===== config.mk =====
export PLATFORM = asap7
export DESIGN_NAME = iter_shift_unit
export DESIGN_NICKNAME = d
export VERILOG_FILES = /design/src/rtl/iter_shift_unit.sv
export SDC_FILE = /design/constraint.sdc
export NUM_CORES = 1
export LEC_CHECK = 0
export ABC_AREA = 1
export BUFFER_PORTS_ARGS = -buffer_cell BUFx2_ASAP7_75t_R
export CORE_MARGIN = 3
export CORE_UTILIZATION = 40
export CORNER = BC
export DETAILED_ROUTE_END_ITERATION = 6
export GPL_ROUTABILITY_DRIVEN = 0
export SYNTH_ARGS = -nofsm -noshare
export SYNTH_HDL_FRONTEND = slang
export SYNTH_SLANG_ARGS = --single-unit

===== constraint.sdc =====
# times in ps, capacitances in fF
create_clock -name clk -period 290 [get_ports clk]
set_clock_uncertainty 5 [all_clocks]
set_input_delay 43.5 -clock clk [delete_from_list [all_inputs] [get_ports clk]]
set_output_delay 43.5 -clock clk [all_outputs]
set_load 1 [all_outputs]

===== src/rtl/iter_shift_unit.sv =====
// Multi-cycle SLL/SRL/SRA/ROTR sequencer for the EX stage.
// Each cycle it shifts by up to STEP_MAX bits until the remaining amount reaches zero.
module iter_shift_unit #(
  parameter int WIDTH    = 32,
  parameter int SHAMT_W  = 5,
  parameter int STEP_MAX = 3
) (
  input  logic               clk,
  input  logic               rst_n,
  input  logic               start,
  input  logic [WIDTH-1:0]   in_data,
  input  logic [SHAMT_W-1:0] shamt,
  input  logic [1:0]         op,
  output logic               busy,
  output logic               done,
  output logic [WIDTH-1:0]   out_data
);

  localparam int STEP_W = $clog2(STEP_MAX + 1);

  typedef enum logic [1:0] {OP_SLL = 2'b00, OP_SRL = 2'b01, OP_SRA = 2'b10, OP_ROTR = 2'b11} op_e;
  typedef enum logic {S_IDLE, S_SHIFT} state_e;

  typedef struct packed {
    logic [1:0]         op;
    logic [SHAMT_W-1:0] shamt;
    logic [WIDTH-1:0]   data;
  } req_t;

  state_e             state_q;
  req_t               req;
  logic [WIDTH-1:0]   acc_q, acc_d, out_q;
  logic [SHAMT_W-1:0] rem_q, rem_d;
  logic [1:0]         op_q;
  logic               busy_q, done_q;
  logic [STEP_W-1:0]  step;
  logic [SHAMT_W:0]   rot_amt;

  assign req = '{op: op, shamt: shamt, data: in_data};

  always_comb begin
    step    = (rem_q >= SHAMT_W'(STEP_MAX)) ? STEP_W'(STEP_MAX) : rem_q[STEP_W-1:0];
    rem_d   = rem_q - SHAMT_W'(step);
    // For step==0 the left shift by WIDTH yields zero, so ROTR degenerates cleanly.
    rot_amt = (SHAMT_W+1)'(WIDTH) - (SHAMT_W+1)'(step);
    acc_d   = acc_q;
    case (op_e'(op_q))
      OP_SLL:  acc_d = acc_q << step;
      OP_SRL:  acc_d = acc_q >> step;
      OP_SRA:  acc_d = $signed(acc_q) >>> step;
      OP_ROTR: acc_d = (acc_q >> step) | (acc_q << rot_amt);
      default: acc_d = acc_q;
    endcase
  end

  always_ff @(posedge clk or negedge rst_n) begin
    if (!rst_n) begin
      state_q <= S_IDLE;
      acc_q   <= '0;
      rem_q   <= '0;
      op_q    <= '0;
      out_q   <= '0;
      busy_q  <= 1'b0;
      done_q  <= 1'b0;
    end else begin
      case (state_q)
        S_IDLE: begin
          done_q <= 1'b0;
          if (start) begin
            acc_q   <= req.data;
            rem_q   <= req.shamt;
            op_q    <= req.op;
            busy_q  <= 1'b1;
            state_q <= S_SHIFT;
          end
        end
        S_SHIFT: begin
          if (rem_q != '0) begin
            acc_q <= acc_d;
            rem_q <= rem_d;
          end else begin
            out_q   <= acc_q;
            done_q  <= 1'b1;
            busy_q  <= 1'b0;
            state_q <= S_IDLE;
          end
        end
        default: state_q <= S_IDLE;
      endcase
    end
  end

  assign busy     = busy_q;
  assign done     = done_q;
  assign out_data = out_q;

endmodule


==> results.py <==
metrics = {
    "final_layout": {
        "seqCellArea_um2": 28.05,
        "multiInputGateArea_um2": 51.85,
        "nNetsFinal": 897,
        "drive_above_1_share_pct": 17.33,
        "layout_common_cells": "OAI21x1, NOR2x1, NAND2x1",
        "layout_commonest_cell": "OAI21x1",
        "syn2layout_area_growth_pct": 15.71,
        "diodes": 0,
        "fin_area_um2": 100.5,
        "fillers": 1170,
        "finalNonFillerCells": 966,
    },
    "timing": {
        "fmax_mhz": 3803,
        "finalCritPeriodShare_pct": 90.68,
        "slew_violations": 0,
        "finalHoldViolCount": 0,
        "timing.slew.headroom_pct": 60.25,
        "rsz0062_at_grt": "no",
        "period_minus_slack_ps": 263.0,
        "tns_ps": 0,
        "finalSetupViolations": 0,
        "setup_slack_ps": 27.02,
        "hold_ws_ps": 5.160,
        "tightest_slew_ps": 127.2,
    },
    "synthesis": {
        "synth-xor-area-share_pct": 0.1847,
        "syn-instance-count": 705,
        "synth_fa_ha_area_share_pct": 0,
        "post-synth-top-area-cell": "DFFASRHQNx1",
        "synth_compound_area_share_pct": 32.31,
        "ys_seq_area_share_pct": 32.30,
        "synth_area_um2": 86.85,
        "syn_avg_cell_area_um2": 0.1232,
        "yosysWarnings": 1,
        "synth_comb_area_leader": "compound AO/OA/AOI/OAI gates",
        "ys_top_cells_by_area": "DFFASRHQNx1, OAI21x1, NOR2x1",
        "synth.distinct_cells": 29,
        "synth_top_area_share_pct": 32.30,
        "ys_ff_latch": 74,
        "synth_simple_gate_area_share_pct": 27.19,
    },
    "die": {
        "die_w_um": 20.74,
        "io_pins": 76,
        "die_y_um": 20.74,
        "die_area_um2": 429.9,
        "core_um2": 210.2,
        "rows": 53,
        "start_util_pct": 41.32,
    },
    "cts": {
        "cts_max_level": 3,
        "clk_pin_slew_ps": 18,
        "cts-root-buf": "BUFx4",
        "tritoncts": "done",
        "clock-sinks": 74,
        "cts_made_buffers": 9,
        "clkLatencyLatePin_ps": 49,
        "clk_path_buf_depth": 2,
        "post-cts-setup-buffer-count": 0,
    },
    "drt": {
        "ant_nets": 0,
        "wl_m3_um": 1039,
        "wl_per_cell_um": 2.350,
        "wl_m4_um": 221,
        "vias": 6736,
        "drt_iter0_markers": 168,
        "drt-m2-wl_um": 934,
        "route.detailed.drc": 0,
        "finalWirelength_um": 2270,
        "first_pass_iters": 4,
        "via_per_inst": 6.973,
    },
    "worst_setup_path": {
        "crit_chain": "NAND3x2 > NOR2x2 > NAND2x2 > NAND2x2 > NAND2x2 > BUFx6f > OA21x2 > OAI21x1 > NAND2x1",
        "cpPeakStageDelay_ps": 60,
        "crit_family": "simple AND/OR/NAND/NOR gates",
        "cp-start-kind": "flop",
        "critPathBufInv": 1,
        "crit_path_frequent_cell": "NAND2x2",
        "crit_arrival_ps": 294,
        "critPathKind": "reg -> reg",
        "crit_required_ps": 321,
        "cp-end-kind": "flop",
        "critPathMaxFanout": 16,
        "slowest_stage": "DFFASRHQNx1",
    },
    "placed_design": {
        "pre_cts_ws_ps": 31.53,
        "numPortBuffers": 75,
        "dpl.hpwl_um": 1782,
        "placed_area_um2": 98.33,
        "placed_cells": 948,
    },
    "pwr": {
        "p_int_mw": 1.787,
        "p_switching_mw": 2.014,
        "power_density_nw_per_um2": 37820,
        "leakagePower_nw": 49.16,
        "combPwrFrac_pct": 69.4,
        "clockPowerShare_pct": 8.1,
        "seq_power_share_pct": 22.5,
        "max-vdd-ir-drop_v": 0.007742,
        "sw_frac_of_total_pct": 52.99,
    },
    "worst_hold_path": {
        "hp-class": "in -> reg",
    },
    "run_status": {
        "status": "finished clean",
    },
    "grt": {
        "grt_pass1_wl_um": 3493,
        "grt.total_usage_pct": 6.346,
        "grt_overflow": 0,
        "grt_max_degree": 40,
        "grt_pass1_vias": 6001,
    },
    "job": {
        "drv_cap": 0,
    },
}
-- sequential cells by signal, summed over array words and instances (netlist names) --
name      flops
state_q       1
busy          1
out_data     32
acc_q        32
done          1
op_q          2
rem_q         5
-- final cells by class --
type                    count  area share (%)
multi-input cells         505           51.59
flip-flops and latches     74           27.91
repair buffers            105           8.429
inverters                  86           3.757
tie cells                  74           3.221
well taps                 106           3.076
clock buffers              14           1.842
clock inverters             2          0.1741
-- per-layer routing --
metal,GRT usage [%],vias up,share of wire (%)
M4,2.157,61,9.7
M3,11.54,401,46
M7,0,-,0
M5,1.602,0,3.3
M2,15.65,3753,41
M1,-,2521,-
M6,0,0,0
-- cells by family (layout without fill, tap and decap cells) --
group | after synthesis | in the layout
AND/OR/NAND/NOR | 246 | 246
buffers and inverters | 125 | 207
other | 1 | 74
flip-flops | 74 | 74
XOR/XNOR | 1 | 1
AO/OA/AOI/OAI | 258 | 258
-- cells in the mapped netlist --
library cell  number
NAND2x1           98
OAI22x1            2
NOR2x2             2
AND2x2             4
NAND3x2            1
OA21x2            13
AND4x1             1
OR3x1              1
BUFx2             27
BUFx6f             2
BUFx3             10
NAND2x2            5
AO21x1            73
INVx1             85
OR2x2              1
XNOR2x2            1
OR4x1              1
NOR2x1           106
AOI22x1            3
AO22x1             6
INVx2              1
AO32x1             1
TIEHIx1            1
OAI21x1          117
DFFASRHQNx1       74
AOI211x1           1
NAND3x1           20
AOI21x1           42
AND3x1             6
-- what timing repair did --
| action | in CTS | in global routing |
|---|---|---|
| setup endpoints to repair | 0 | 0 |
| hold buffers | 0 | 2 |
| endpoints found under the hold margin | 0 | 2 |
| gates resized for setup | 0 | 0 |
-- stage by stage --
stage	power, mW	util (%)
floorplan	3.085	-
global placement	3.474	46.78
detailed placement	3.497	46.78
CTS	3.805	47.75
global route	3.961	47.81
finish	3.800	47.81
-- worst min-delay path, stage by stage --
cell     delay (ps)
BUFx2            11
OAI21x1           9
OAI22x1           7
-- worst paths after layout --
path                           from     endpoint  slack, ps  cells past startpoint
max                        rem_q[3]    acc_q[13]         27                      9
min in group asynchronous     rst_n  out_data[3]         12                      1
max reg2reg                rem_q[3]    acc_q[13]         27                      9
min                        shamt[2]     rem_q[2]          5                      3
max in group asynchronous     rst_n    acc_q[31]        200                      2
min reg2reg                acc_q[2]     acc_q[2]         34                      1
-- power groups by stage --
stage	clock network, mW	registers (mW)	logic (mW)
floorplan	0	0.837	2.25
global placement	0	0.861	2.61
detailed placement	0	0.864	2.63
CTS	0.312	0.854	2.64
global route	0.325	0.866	2.77
finish	0.309	0.853	2.64
No activity file was read; power rests on OpenSTA's default activity.
